`src/rtl/pixel_stream_source.sv`:
```
// Raster pixel source: streams one frame from image RAM, then zero flush pixels.
// Optional PIX_STREAM_PATTERN_EN adds test_mode, which emits (x+y) mod 256 without RAM reads.
module pixel_stream_source #(
  parameter int WIDTH     = 400,
  parameter int HEIGHT    = 300,
  parameter int ADDR_W    = 17,
  parameter int FLUSH_PIX = 1604
) (
  input  logic              clk,
  input  logic              rst_n,
  input  logic              start,
  input  logic              stall,
`ifdef PIX_STREAM_PATTERN_EN
  input  logic              test_mode,
`endif
  output logic              mem_rd,
  output logic [ADDR_W-1:0] mem_addr,
  input  logic [7:0]        mem_rdata,
  output logic [7:0]        dout,
  output logic              clk_en,
  output logic              sof,
  output logic              eol,
  output logic              eof,
  output logic              busy,
  output logic              done
);

  localparam int XW = (WIDTH > 1) ? $clog2(WIDTH) : 1;
  localparam int YW = (HEIGHT > 1) ? $clog2(HEIGHT) : 1;
  localparam int FW = (FLUSH_PIX > 0) ? $clog2(FLUSH_PIX + 1) : 1;

  localparam logic [XW-1:0]     X_LAST = XW'(WIDTH - 1);
  localparam logic [YW-1:0]     Y_LAST = YW'(HEIGHT - 1);
  localparam logic [XW-1:0]     X_ONE  = XW'(1);
  localparam logic [YW-1:0]     Y_ONE  = YW'(1);
  localparam logic [ADDR_W-1:0] A_ONE  = ADDR_W'(1);
  localparam logic [FW-1:0]     F_LOAD = FW'(FLUSH_PIX);
  localparam logic [FW-1:0]     F_ONE  = FW'(1);

  typedef enum logic [1:0] {
    S_IDLE,
    S_READ,
    S_FLUSH,
    S_FIN
  } state_t;

  state_t            r_state;
  state_t            w_next;
  logic [XW-1:0]     r_x;
  logic [YW-1:0]     r_y;
  logic [ADDR_W-1:0] r_addr;
  logic [FW-1:0]     r_fcnt;
  logic              r_land;
  logic              r_vld;
  logic              r_ram;
  logic              r_sof;
  logic              r_eol;
  logic              r_eof;
  logic [7:0]        r_pix;

  logic              w_accept;
  logic              w_rd_issue;
  logic              w_fl_issue;
  logic              w_x_last;
  logic              w_last;
  logic              w_tm;
  logic [7:0]        w_xy;

`ifdef PIX_STREAM_PATTERN_EN
  logic r_tm;

  always_ff @(posedge clk or negedge rst_n) begin
    if (!rst_n) begin
      r_tm <= 1'b0;
    end else if (w_accept) begin
      r_tm <= test_mode;
    end
  end

  assign w_tm = r_tm;
`else
  assign w_tm = 1'b0;
`endif

  assign w_x_last = (r_x == X_LAST);
  assign w_last   = w_x_last && (r_y == Y_LAST);
  assign w_xy     = 8'(r_x) + 8'(r_y);

  always_ff @(posedge clk or negedge rst_n) begin
    if (!rst_n) begin
      r_state <= S_IDLE;
    end else begin
      r_state <= w_next;
    end
  end

  always_comb begin
    w_next     = r_state;
    w_accept   = 1'b0;
    w_rd_issue = 1'b0;
    w_fl_issue = 1'b0;
    unique case (r_state)
      S_IDLE: begin
        if (start) begin
          w_accept = 1'b1;
          w_next   = S_READ;
        end
      end
      S_READ: begin
        if (!stall) begin
          w_rd_issue = 1'b1;
          if (w_last) begin
            w_next = (FLUSH_PIX == 0) ? S_FIN : S_FLUSH;
          end
        end
      end
      S_FLUSH: begin
        if (!stall) begin
          w_fl_issue = 1'b1;
          if (r_fcnt == F_ONE) begin
            w_next = S_FIN;
          end
        end
      end
      S_FIN: begin
        if (r_land) begin
          w_next = S_IDLE;
        end
      end
      default: w_next = S_IDLE;
    endcase
  end

  always_ff @(posedge clk or negedge rst_n) begin
    if (!rst_n) begin
      r_x    <= '0;
      r_y    <= '0;
      r_addr <= '0;
      r_fcnt <= '0;
      r_land <= 1'b0;
      r_vld  <= 1'b0;
      r_ram  <= 1'b0;
      r_sof  <= 1'b0;
      r_eol  <= 1'b0;
      r_eof  <= 1'b0;
      r_pix  <= '0;
    end else begin
      // Pixel and its markers land exactly one cycle after issue.
      r_vld  <= w_rd_issue | w_fl_issue;
      r_ram  <= w_rd_issue & ~w_tm;
      r_sof  <= w_rd_issue & (r_x == '0) & (r_y == '0);
      r_eol  <= w_rd_issue & w_x_last;
      r_eof  <= w_rd_issue & w_last;
      r_pix  <= (w_rd_issue & w_tm) ? w_xy : 8'd0;
      r_land <= (r_state == S_FIN) & ~r_land;
      if (w_accept) begin
        r_x    <= '0;
        r_y    <= '0;
        r_addr <= '0;
      end else if (w_rd_issue) begin
        r_addr <= r_addr + A_ONE;
        if (w_x_last) begin
          r_x <= '0;
          r_y <= (r_y == Y_LAST) ? '0 : r_y + Y_ONE;
        end else begin
          r_x <= r_x + X_ONE;
        end
        if (w_last) begin
          r_fcnt <= F_LOAD;
        end
      end else if (w_fl_issue) begin
        r_fcnt <= r_fcnt - F_ONE;
      end
    end
  end

  assign mem_rd   = w_rd_issue & ~w_tm;
  assign mem_addr = r_addr;
  assign dout     = (r_vld && r_ram) ? mem_rdata : r_pix;
  assign clk_en   = r_vld;
  assign sof      = r_sof;
  assign eol      = r_eol;
  assign eof      = r_eof;
  assign busy     = (r_state != S_IDLE);
  assign done     = (r_state == S_FIN) && r_land;

endmodule

```
`config.mk`:
```
export PLATFORM = ihp-sg13g2
export DESIGN_NAME = pixel_stream_source
export DESIGN_NICKNAME = d
export VERILOG_FILES = /design/src/rtl/pixel_stream_source.sv
export SDC_FILE = /design/constraint.sdc
export NUM_CORES = 1
export LEC_CHECK = 0
export ABC_CLOCK_PERIOD_IN_PS = 1710
export BUFFER_PORTS_ARGS = -buffer_cell sg13g2_buf_2
export CAP_MARGIN = 20
export CELL_PAD_IN_SITES_DETAIL_PLACEMENT = 1
export CELL_PAD_IN_SITES_GLOBAL_PLACEMENT = 1
export CORE_MARGIN = 24
export CORE_UTILIZATION = 36
export CTS_BUF_LIST = sg13g2_buf_2
export DETAILED_ROUTE_END_ITERATION = 8
export PLACE_DENSITY = 0.73
export SKIP_CTS_REPAIR_TIMING = 1
export SLEW_MARGIN = 20
export SYNTH_ARGS = -nofsm -noshare
export SYNTH_HDL_FRONTEND = slang
export SYNTH_SLANG_ARGS = --single-unit
export TNS_END_PERCENT = 5
```
`constraint.sdc`:
```
create_clock -name clk -period 1.71 [get_ports clk]
set_clock_uncertainty 0.05 [all_clocks]
set_input_delay 0.342 -clock clk [delete_from_list [all_inputs] [get_ports clk]]
set_output_delay 0.342 -clock clk [all_outputs]
set_load 0.005 [all_outputs]
```
### Word level (Yosys, flattened, before mapping)

Cells that the tools add are included.

* flip-flop bits (word level): 54
* input bits: 12

* bitwise operators: 8
* multiplexer cells: 25
* add/subtract/negate cells: 4
* reductions and logical operators: 13
* equal/unequal tests: 13

Operators by type and width (number)
* $mux 9: 7
* $mux 17: 2
* $mux 11: 3
* $add 9x1->9 const B: 2
* $eq 9x9->1 const B: 2
* $logic_not 9->1: 2
* $add 17x1->17 const B: 1
* $mux 2: 6
* $ne 2x2->1 const B: 6
* $eq 11x1->1 const B: 1
* $sub 11x1->11 const B: 1
* $mux 8: 1
* $pmux 2 s4: 1
* $reduce_bool 2->1: 4
* $reduce_and 6->1: 1
* $and 1x1->1: 5
* $mux 1: 5
* $eq 2x2->1 const B: 2
* $logic_and 1x1->1: 3
* $reduce_and 3->1: 1
* $eq 2x1->1 const B: 1
* $logic_not 2->1: 1
* $ne 2x1->1 const B: 1
* $not 1->1: 2
* 2 further kinds: 2

### Depth between registers and ports, before layout

Gate-level depths: netlist (run 1).

* depth after elaboration: 5
* depth in mapped cells: 7
* mapped depth without buffers: 5

### Least setup slack after synthesis (run 1)

No wires, ideal clock.

* kind: flip-flop to flip-flop
* start point: register r_x[1]
* end point: register r_y[6]
* stages on the path, launching flop included: 6
* slack: 0.275 ns
* data arrival time: 1.263 ns
* setup time: 0.122 ns
* clock period less this slack: 1.435 ns
* buffers on the path: 0
* cell sequence: dfrbpq_1 > nand4_1 > nor4_2 > a21oi_2 > nor4_2 > mux2_1

* cells in the longest elaborated chain, start to end: 3

Ends and longest elaborated chain
* start, declared: line 49 `logic [XW-1:0] r_x;`
* start signal, assigned: line 166 `r_x <= r_x + X_ONE;`
* $eq 9x9->1: line 85 `assign w_x_last = (r_x == X_LAST);`
* $reduce_bool 2->1 (no source line)
* $reduce_and 2->1 (no source line)
* end signal, assigned: line 164 `r_y <= (r_y == Y_LAST) ? '0 : r_y + Y_ONE;`
* end, declared: line 50 `logic [YW-1:0] r_y;`

Every way passes these cells.
A chain may end at the register's enable or synchronous reset.

### Worst setup path in the final report (run 1)

* start point: register r_x[1]
* end point: register r_y[3]

Same word-level chain as after synthesis.

==> qor.yml, run 1 <==
critical_path:
  worstSetupStartpointType: "flip-flop"
  required_ns: 1.82
  end_kind: "flip-flop"
  cp.arrival_ns: 1.64
  cpMaxStageDelayCell: "nor4_1"
  rr_startpoint: "r_x[1]"
  cp_top_family: "simple AND/OR/NAND/NOR gates"
  crit_path_cell_trace: "nand4_1, buf_1, or3_2, nor4_1, or2_1, a21oi_1"
  crit_fanout: 5
  path_class: "reg -> reg"
  path_buf_inv: 1
  slowest_delay_ns: 0.34
  crit_path_start: "r_x[1]"
sta:
  setup_tns_ns: 0
  rsz0062_at_grt: "no"
  post-route-min-period_ns: 1.529
  setup_viol_count_final: 0
  hold_viol: 0
  max_freq_mhz: 654.1
  maxSlewViolCount: 0
  post-route-period-util_pct: 89.40
  drv_fanout: 0
  relSlewSlack_pct: 83.43
  worst_pin_slew_ns: 0.4155
synthesis:
  yosysUniqueCellTypes: 32
  synth_xor_area_share_pct: 8.639
  syn_area_per_cell_um2: 17.03
  synthCells: 296
  synth_comb_area_leader: "simple AND/OR/NAND/NOR gates"
  synth_area_leaders: "dfrbpq_1 52%, nor2_1 6.3%, xnor2_1 5.5%"
  yosysSeqAreaShare_pct: 52.48
  synth-compound-area-share_pct: 6.335
  ys_ff_latch: 54
  netlist_area_um2: 5040
  yosys.area.top_type: "dfrbpq_1"
  synth-simple-area-share_pct: 27.86
  syn-num-nets: 308
  synthMuxAreaShare_pct: 1.476
  synth.top_cell.area_share_pct: 52.48
  ys_warn_count: 1
clocking:
  clk_latency_ns: 0.28
  cts-buffers-inserted: 9
  cts-root-buf: "buf_2"
  clock_path_buffers: 2
  cts_sinks: 54
  cts_tree: "built"
  cts.clk_slew.worst_paths_ns: 0.08
  htree_levels: 3
cells_and_area:
  antenna_cells: 0
  fin_util_pct: 42.62
  drive_above_1_share_pct: 17.69
  syn_to_final_growth_pct: 13.21
  finalNetCount: 385
  mostFrequentLayoutCells: "56 x buf_2, 54 x dfrbpq_1, 44 x nor2_1"
  final_common_cell: "buf_2"
  fill_cells: 943
global_routing:
  grt_pass1_vias: 2465
  grt_usage_pct: 4.953
  grt-ovfl-total: 0
  grt_pass1_wl_um: 16070
  grt_max_degree: 9
  antenna_found_initial: 0
drt:
  ant_nets: 0
  wl_per_cell_um: 26.96
  viasPerCell: 6.150
  drcViolationCount: 0
  dr_total_vias: 2294
  routed_wl_um: 10060
  drtPass1Iterations: 4
  first_iter_violations: 98
power_and_ir_drop:
  p_per_area_nw_per_um2: 616.3
  ir_drop_mv: 4.613
  p_int_mw: 2.615
  leakagePower_nw: 467.0
  p_comb_share_pct: 22.3
  clkPwrFrac_pct: 10.8
  pwr-share-seq_pct: 67.0
  swShare_pct: 25.63
  p_switching_mw: 0.9013
floorplanning:
  io_pins: 44
  tap_cells: 0
  die_w_um: 166.3
  initial_core_util_pct: 37.64
  core_area_um2: 13390
  die-area_um2: 27660
  rows: 30
  die_y_um: 166.3
run_status:
  status: "finished clean"
placed_design:
  dp_hpwl_um: 7853
  place.port_buffers: 43
  gp_congestion: 0.5721
run:
  cap_viol_max_count: 0
worst_hold_path:
  hp-class: "in -> reg"
  worstHoldStart: "stall"
-- Yosys cell counts, drive strengths merged --
cell type   n
nand3      13
nand2b      3
nor2       44
dfrbpq     54
nor3       13
nand2      17
and3        3
nand3b      2
buf        10
and4        3
nand4      11
xnor2      19
a21oi      12
o21ai      13
inv        16
a22oi       1
nor4       12
and2       14
or4         4
xor2       11
or2         4
or3         3
nor2b       4
mux2        4
a21o        6
-- worst paths after layout --
path	end	slack (ns)	depth (start not counted)
worst min register to register	r_land	0.25	1
worst max-delay path	r_y[3]	0.18	6
max in group asynchronous	r_fcnt[5]	0.85	3
min in group asynchronous	mem_addr[2]	0.23	1
worst max register to register	r_y[3]	0.18	6
worst min-delay path	clk_en	0.17	2
-- logic make-up after synthesis --
logic type,after synthesis
xor+xnor,30
flops,54
simple gates,150
compound gates,32
mux,4
buf+inv,26
-- registers in the layout, indices dropped and copies added, names as in the netlist --
register,count
r_state,2
clk_en,1
sof,1
r_fcnt,11
mem_addr,17
eol,1
r_land,1
eof,1
r_y,9
r_x,9
r_ram,1
-- through the flow --
step                area [um^2]  instances  total power, mW  hold slack, ns  setup slack [ns]
floorplan                  5040        296            2.857          0.2039            0.2748
detailed placement         5603        362            3.186          0.2291            0.1879
global placement           5603        362            3.141          0.2410            0.2155
global route               5706        373            3.711          0.1343           0.08972
CTS                        5695        373            3.543          0.1596            0.1457
finish                     5706        373            3.517          0.1675            0.1813
-- layer usage --
layer / share of wire, % / GRT usage, % / routed length (um)
Metal5: 0 / 0 / 0
Metal4: 0.24 / 0 / 24
Metal3: 44 / 7.542 / 4406
Metal2: 56 / 12.86 / 5623
-- layout make-up --
type,count,area [um^2],share of cell area [%]
clock buffer,9,81.65,1.431
inverter,16,87.09,1.526
sequential,54,2645,46.36
clock inverter,2,10.89,0.1908
multi-input combinational,216,2244,39.33
timing repair buffer,76,636.9,11.16
-- power groups by stage --
stage                     Sequential, mW  Combinational, mW  Clock (mW)
after detailed placement            2.40              0.785           0
after global routing                2.38              0.884       0.445
after floorplan                     2.33              0.527           0
after CTS                           2.36              0.791       0.395
final                               2.36              0.783       0.379
after global placement              2.39              0.754           0
Power figures use the tool's default switching activity.
==> run 2: changes to the inputs <==
--- a/config.mk
+++ b/config.mk
@@ -11,10 +11,11 @@
 export CELL_PAD_IN_SITES_DETAIL_PLACEMENT = 1
 export CELL_PAD_IN_SITES_GLOBAL_PLACEMENT = 1
 export CORE_MARGIN = 24
-export CORE_UTILIZATION = 36
+export CORE_UTILIZATION = 45
 export CTS_BUF_LIST = sg13g2_buf_2
 export DETAILED_ROUTE_END_ITERATION = 8
-export PLACE_DENSITY = 0.73
+export GPL_ROUTABILITY_DRIVEN = 1
+export PLACE_DENSITY = 0.87
 export SKIP_CTS_REPAIR_TIMING = 1
 export SLEW_MARGIN = 20
 export SYNTH_ARGS = -nofsm -noshare
==> qor.yml, run 2 (synthesized netlist as in run 1, its figures left out) <==
run_status:
  status: "finished clean"
power_and_ir_drop:
  leakagePower_nw: 304.5  # -35%
  ir_drop_mv: 3.795  # -18%
  p_per_area_nw_per_um2: 619.7  # +0.54%
cells_and_area:
  antenna_cells: 0  # unchanged
  drive_above_1_share_pct: 17.07  # -0.62 points
  mostFrequentLayoutCells: "54 x dfrbpq_1, 54 x buf_2, 44 x nor2_1"
  syn_to_final_growth_pct: 12.35
  largest_reg_flops: 17  # unchanged
  fill_cells: 740  # -22%
  finalNetCount: 381  # -1.0%
  fin_cells: 369  # -1.1%
  ff_latch_area_um2: 2645  # unchanged
  multi_input_area_um2: 2234  # -0.48%
sta:
  rsz0062_at_grt: "no"
  max_freq_mhz: 648.2  # -0.91%
  relSlewSlack_pct: 84.86  # +1.4 points
  hold_viol: 0  # unchanged
  maxSlewViolCount: 0  # unchanged
  drv_fanout: 0  # unchanged
  fin_ws_ns: 0.1673  # -0.01400 ns
  setup_viol_count_final: 0  # unchanged
  post-route-min-period_ns: 1.543  # +0.01399 ns
  post-route-period-util_pct: 90.22  # +0.82 points
  worst_pin_slew_ns: 0.3797  # -0.03586 ns
  timing.hold.ws_ns: 0.1716  # +0.004146 ns
  setup_tns_ns: 0  # unchanged
clocking:
  cts-root-buf: "buf_2"
  clock_path_buffers: 2  # unchanged
  cts-buffers-inserted: 9  # unchanged
  cts_sinks: 54  # unchanged
  clk_latency_ns: 0.27  # about the same
  cts_tree: "built"
  cts.clk_slew.worst_paths_ns: 0.08  # about the same
  htree_levels: 3  # unchanged
drt:
  ant_nets: 0  # unchanged
  viasPerCell: 6.117  # -0.55%
  routed_wl_um: 10070  # +0.12%
  drcViolationCount: 0  # unchanged
  wl_per_cell_um: 27.28  # +1.2%
  dr_total_vias: 2257  # -1.6%
  drtPass1Iterations: 5  # +1
  first_iter_violations: 149  # +52%
floorplanning:
  io_pins: 44  # unchanged
  die_y_um: 153.8  # -7.5%
  core_area_um2: 10780  # -20%
  initial_core_util_pct: 46.77  # +9.1 points
  die_w_um: 153.8  # -7.5%
  tap_cells: 0  # unchanged
  rows: 27  # -10%
  die-area_um2: 23670  # -14%
placed_design:
  place.port_buffers: 43  # unchanged
  dp_hpwl_um: 8064  # +2.7%
  dp_slack_ns: 0.1356  # -0.05230 ns
  gp_congestion: 0.5692  # -0.51%
  dp_cells: 358  # -1.1%
run:
  cap_viol_max_count: 0  # unchanged
critical_path:
  cp.arrival_ns: 1.15  # -0.49 ns
  end_kind: "output port"
  crit_fanout: 8  # +3
  required_ns: 1.32  # -0.50 ns
  worstSetupStartpointType: "flip-flop"
  path_class: "reg -> out"
  r2r_slack_ns: 0.19  # about the same
  rr_worst_depth: 6  # unchanged
global_routing:
  grt-ovfl-total: 0  # unchanged
  grt_pass1_vias: 2445  # -0.81%
  grt_usage_pct: 5.854  # +0.90 points
  grt_pass1_wl_um: 16090  # +0.14%
  antenna_found_initial: 0  # unchanged
  grt_max_degree: 9  # unchanged
worst_hold_path:
  hp-class: "in -> reg"
  worstHoldPathCells: 2  # unchanged
## run 2: report_power, final
| part | switching, mW | internal, mW | total, mW |
|---|---|---|---|
| clock network | 0.262 | 0.109 | 0.371 |
| logic | 0.407 | 0.360 | 0.767 |
| registers | 0.231 | 2.14 | 2.37 |
## run 2: worst max-delay path, stage by stage (launching register included)
cell and delay [ns]:
dfrbpq_1 0.27, nor2_1 0.22, and2_1 0.26, buf_2 0.14
## run 2: routing by layer
| layer | global-route usage (%) | vias to the layer above | wire (um) |
|---|---|---|---|
| Metal5 | 0 | - | 3 |
| Metal4 | 0 | 2 | 60 |
| Metal3 | 8.419 | 15 | 4129 |
| Metal2 | 15.87 | 1038 | 5875 |
| Metal1 | - | 1202 | - |
## run 2: path summary, 6_finish.rpt
path                            start            to
min                             stall        clk_en
min in group asynchronous       rst_n     r_fcnt[6]
max                        r_state[1]        mem_rd
max in group asynchronous       rst_n  mem_addr[15]
min reg2reg                    r_land        r_land
max reg2reg                    r_x[0]     r_fcnt[5]
## run 2: final cells by class
type / instances / share of cell area [%]
clock inverter: 2 / 0.1922
multi-input combinational: 216 / 39.44
clock buffer: 9 / 1.442
timing repair buffer: 72 / 10.67
sequential: 54 / 46.72
inverter: 16 / 1.538
## run 2: per-stage QoR
step                cell area [um^2]  total power, mW  util, %
floorplan                       5040            2.857        -
global placement                5570            3.112    51.68
detailed placement              5570            3.185    51.68
CTS                             5663            3.535    52.54
global route                    5663            3.707    52.54
finish                          5663            3.509    52.54
==> run 3: changes to the inputs <==
--- a/config.mk
+++ b/config.mk
@@ -13,6 +13,7 @@
 export CORE_MARGIN = 24
 export CORE_UTILIZATION = 45
 export CTS_BUF_LIST = sg13g2_buf_2
+export CTS_CLUSTER_DIAMETER = 150
 export DETAILED_ROUTE_END_ITERATION = 8
 export GPL_ROUTABILITY_DRIVEN = 1
 export PLACE_DENSITY = 0.87
==> constraint.sdc (replaced) <==
create_clock -name clk -period 1.71 [get_ports clk]
set_clock_uncertainty 0.05 [all_clocks]
set_input_delay 0.171 -clock clk [delete_from_list [all_inputs] [get_ports clk]]
set_output_delay 0.171 -clock clk [all_outputs]
set_load 0.005 [all_outputs]
==> qor.yml, run 3 (synthesized netlist as in run 1, its figures left out) <==
clocking:
  cts_sinks: 54  # unchanged
  htree_levels: 3  # unchanged
  cts_tree: "built"
  clock_path_buffers: 2  # unchanged
  clk_latency_ns: 0.27  # about the same
  cts-buffers-inserted: 9  # unchanged
  cts.clk_slew.worst_paths_ns: 0.07  # about the same
  cts-root-buf: "buf_2"
critical_path:
  crit_path_cell_trace: "nor3_1, nand3_1, or4_2, nor3_2, buf_1, a21o_1"
  cp.arrival_ns: 1.67  # +0.52 ns
  worstSetupStartpointType: "flip-flop"
  path_buf_inv: 1  # unchanged
  required_ns: 1.82  # +0.50 ns
  end_kind: "flip-flop"
  cp_top_family: "simple AND/OR/NAND/NOR gates"
  cpMaxStageDelayCell: "or4_2"
  slowest_delay_ns: 0.28  # about the same
  crit_fanout: 7  # -1
  path_class: "reg -> reg"
power_and_ir_drop:
  clkPwrFrac_pct: 10.3  # -0.3 points
  swShare_pct: 25.28  # -0.39 points
  p_switching_mw: 0.8832  # -1.9%
  leakagePower_nw: 305.0  # +0.17%
  p_per_area_nw_per_um2: 616.8  # -0.46%
  p_int_mw: 2.610  # about the same
  pwr-share-seq_pct: 67.8  # +0.2 points
  ir_drop_mv: 3.820  # +0.65%
  p_comb_share_pct: 21.9  # about the same
worst_hold_path:
  hp-class: "in -> reg"
sta:
  post-route-min-period_ns: 1.561  # +0.01795 ns
  timing.hold.ws_ns: 0.08354  # -0.08811 ns
  setup_tns_ns: 0  # unchanged
  maxSlewViolCount: 0  # unchanged
  post-route-period-util_pct: 91.27  # +1.0 points
  rsz0062_at_grt: "no"
  relSlewSlack_pct: 84.68  # -0.17 points
  drv_fanout: 0  # unchanged
  worst_pin_slew_ns: 0.3841  # +0.004387 ns
  max_freq_mhz: 640.7  # -1.1%
  setup_viol_count_final: 0  # unchanged
  hold_viol: 0  # unchanged
cells_and_area:
  finalNetCount: 378  # -0.79%
  largest_reg_flops: 17  # unchanged
  fill_cells: 739  # -0.14%
  mostFrequentLayoutCells: "54 x dfrbpq_1, 54 x buf_2, 43 x nor2_1"
  fin_area_um2: 5665  # about the same
  drive_above_1_share_pct: 17.76  # +0.69 points
  antenna_cells: 0  # unchanged
  syn_to_final_growth_pct: 12.38  # about the same
  fin_util_pct: 52.56  # about the same
global_routing:
  grt_pass1_vias: 2419  # -1.1%
  grt_usage_pct: 5.766  # -0.088 points
  grt_max_degree: 9  # unchanged
  grt_pass1_wl_um: 15720  # -2.3%
  antenna_found_initial: 0  # unchanged
  grt-ovfl-total: 0  # unchanged
floorplanning:
  rows: 27  # unchanged
  initial_core_util_pct: 46.77  # unchanged
  io_pins: 44  # unchanged
  core_area_um2: 10780  # unchanged
  die-area_um2: 23670  # unchanged
  tap_cells: 0  # unchanged
  die_y_um: 153.8  # unchanged
  die_w_um: 153.8  # unchanged
drt:
  ant_nets: 0  # unchanged
  drtPass1Iterations: 4  # -1
  routed_wl_um: 9725  # -3.4%
  first_iter_violations: 92  # -38%
  wl_metal4_um: 88  # +47%
  wl_per_cell_um: 26.57  # -2.6%
  viasPerCell: 6.175  # +0.95%
  wl_metal3_um: 4219  # +2.2%
  dr_total_vias: 2260  # +0.13%
  drcViolationCount: 0  # unchanged
  wl_metal2_um: 5413  # -7.9%
run:
  cap_viol_max_count: 0  # unchanged
placed_design:
  dp_hpwl_um: 7710  # -4.4%
  place.port_buffers: 43  # unchanged
  postPlaceCellArea_um2: 5541  # -0.52%
  gp_congestion: 0.5720  # +0.49%
run_status:
  status: "finished clean"
## run 3: metrics by stage
| step | std cells | setup slack (ns) | power [mW] |
|---|---|---|---|
| floorplan | 296 | 0.2748 | 2.857 |
| global placement | 354 | 0.1805 | 3.117 |
| detailed placement | 354 | 0.1358 | 3.171 |
| CTS | 365 | 0.1107 | 3.510 |
| global route | 366 | 0.02938 | 3.681 |
| finish | 366 | 0.1493 | 3.494 |
## run 3: layout make-up
cell class | count | area (um^2) | share of cell area (%)
clock inverters | 2 | 10.89 | 0.1922
flip-flops and latches | 54 | 2645 | 46.70
repair buffers | 69 | 591.5 | 10.44
clock buffers | 9 | 81.65 | 1.441
multi-input cells | 216 | 2248 | 39.69
inverters | 16 | 87.09 | 1.537
## run 3: worst min-delay path, stage by stage
cell     delay (ns)
buf_2          0.06
a22oi_1        0.08
a21oi_1        0.06
## run 3: final timing paths
kind	cells past startpoint	slack (ns)	endpoint	from
max	6	0.15	r_fcnt[6]	r_x[4]
min	3	0.08	r_state[0]	start
max reg2reg	6	0.15	r_fcnt[6]	r_x[4]
min reg2reg	1	0.25	r_land	r_land
max in group asynchronous	3	0.98	mem_addr[13]	rst_n
min in group asynchronous	1	0.10	r_fcnt[5]	rst_n
## run 3: power by group through the flow
| stage | combinational (mW) | clock, mW | sequential (mW) |
|---|---|---|---|
| 2_1_floorplan | 0.527 | 0 | 2.33 |
| 3_3_place_gp | 0.724 | 0 | 2.39 |
| 3_5_place_dp | 0.765 | 0 | 2.41 |
| 4_1_cts | 0.770 | 0.373 | 2.37 |
| 5_1_grt | 0.863 | 0.414 | 2.41 |
| 6_report | 0.764 | 0.360 | 2.37 |
## run 3: routing by layer
layer	up-vias	track usage [%]	share of wire, %
Metal1	1191	-	-
Metal2	1045	15.02	56
Metal3	22	8.758	43
Metal4	2	0	0.90
Metal5	-	0	0.041
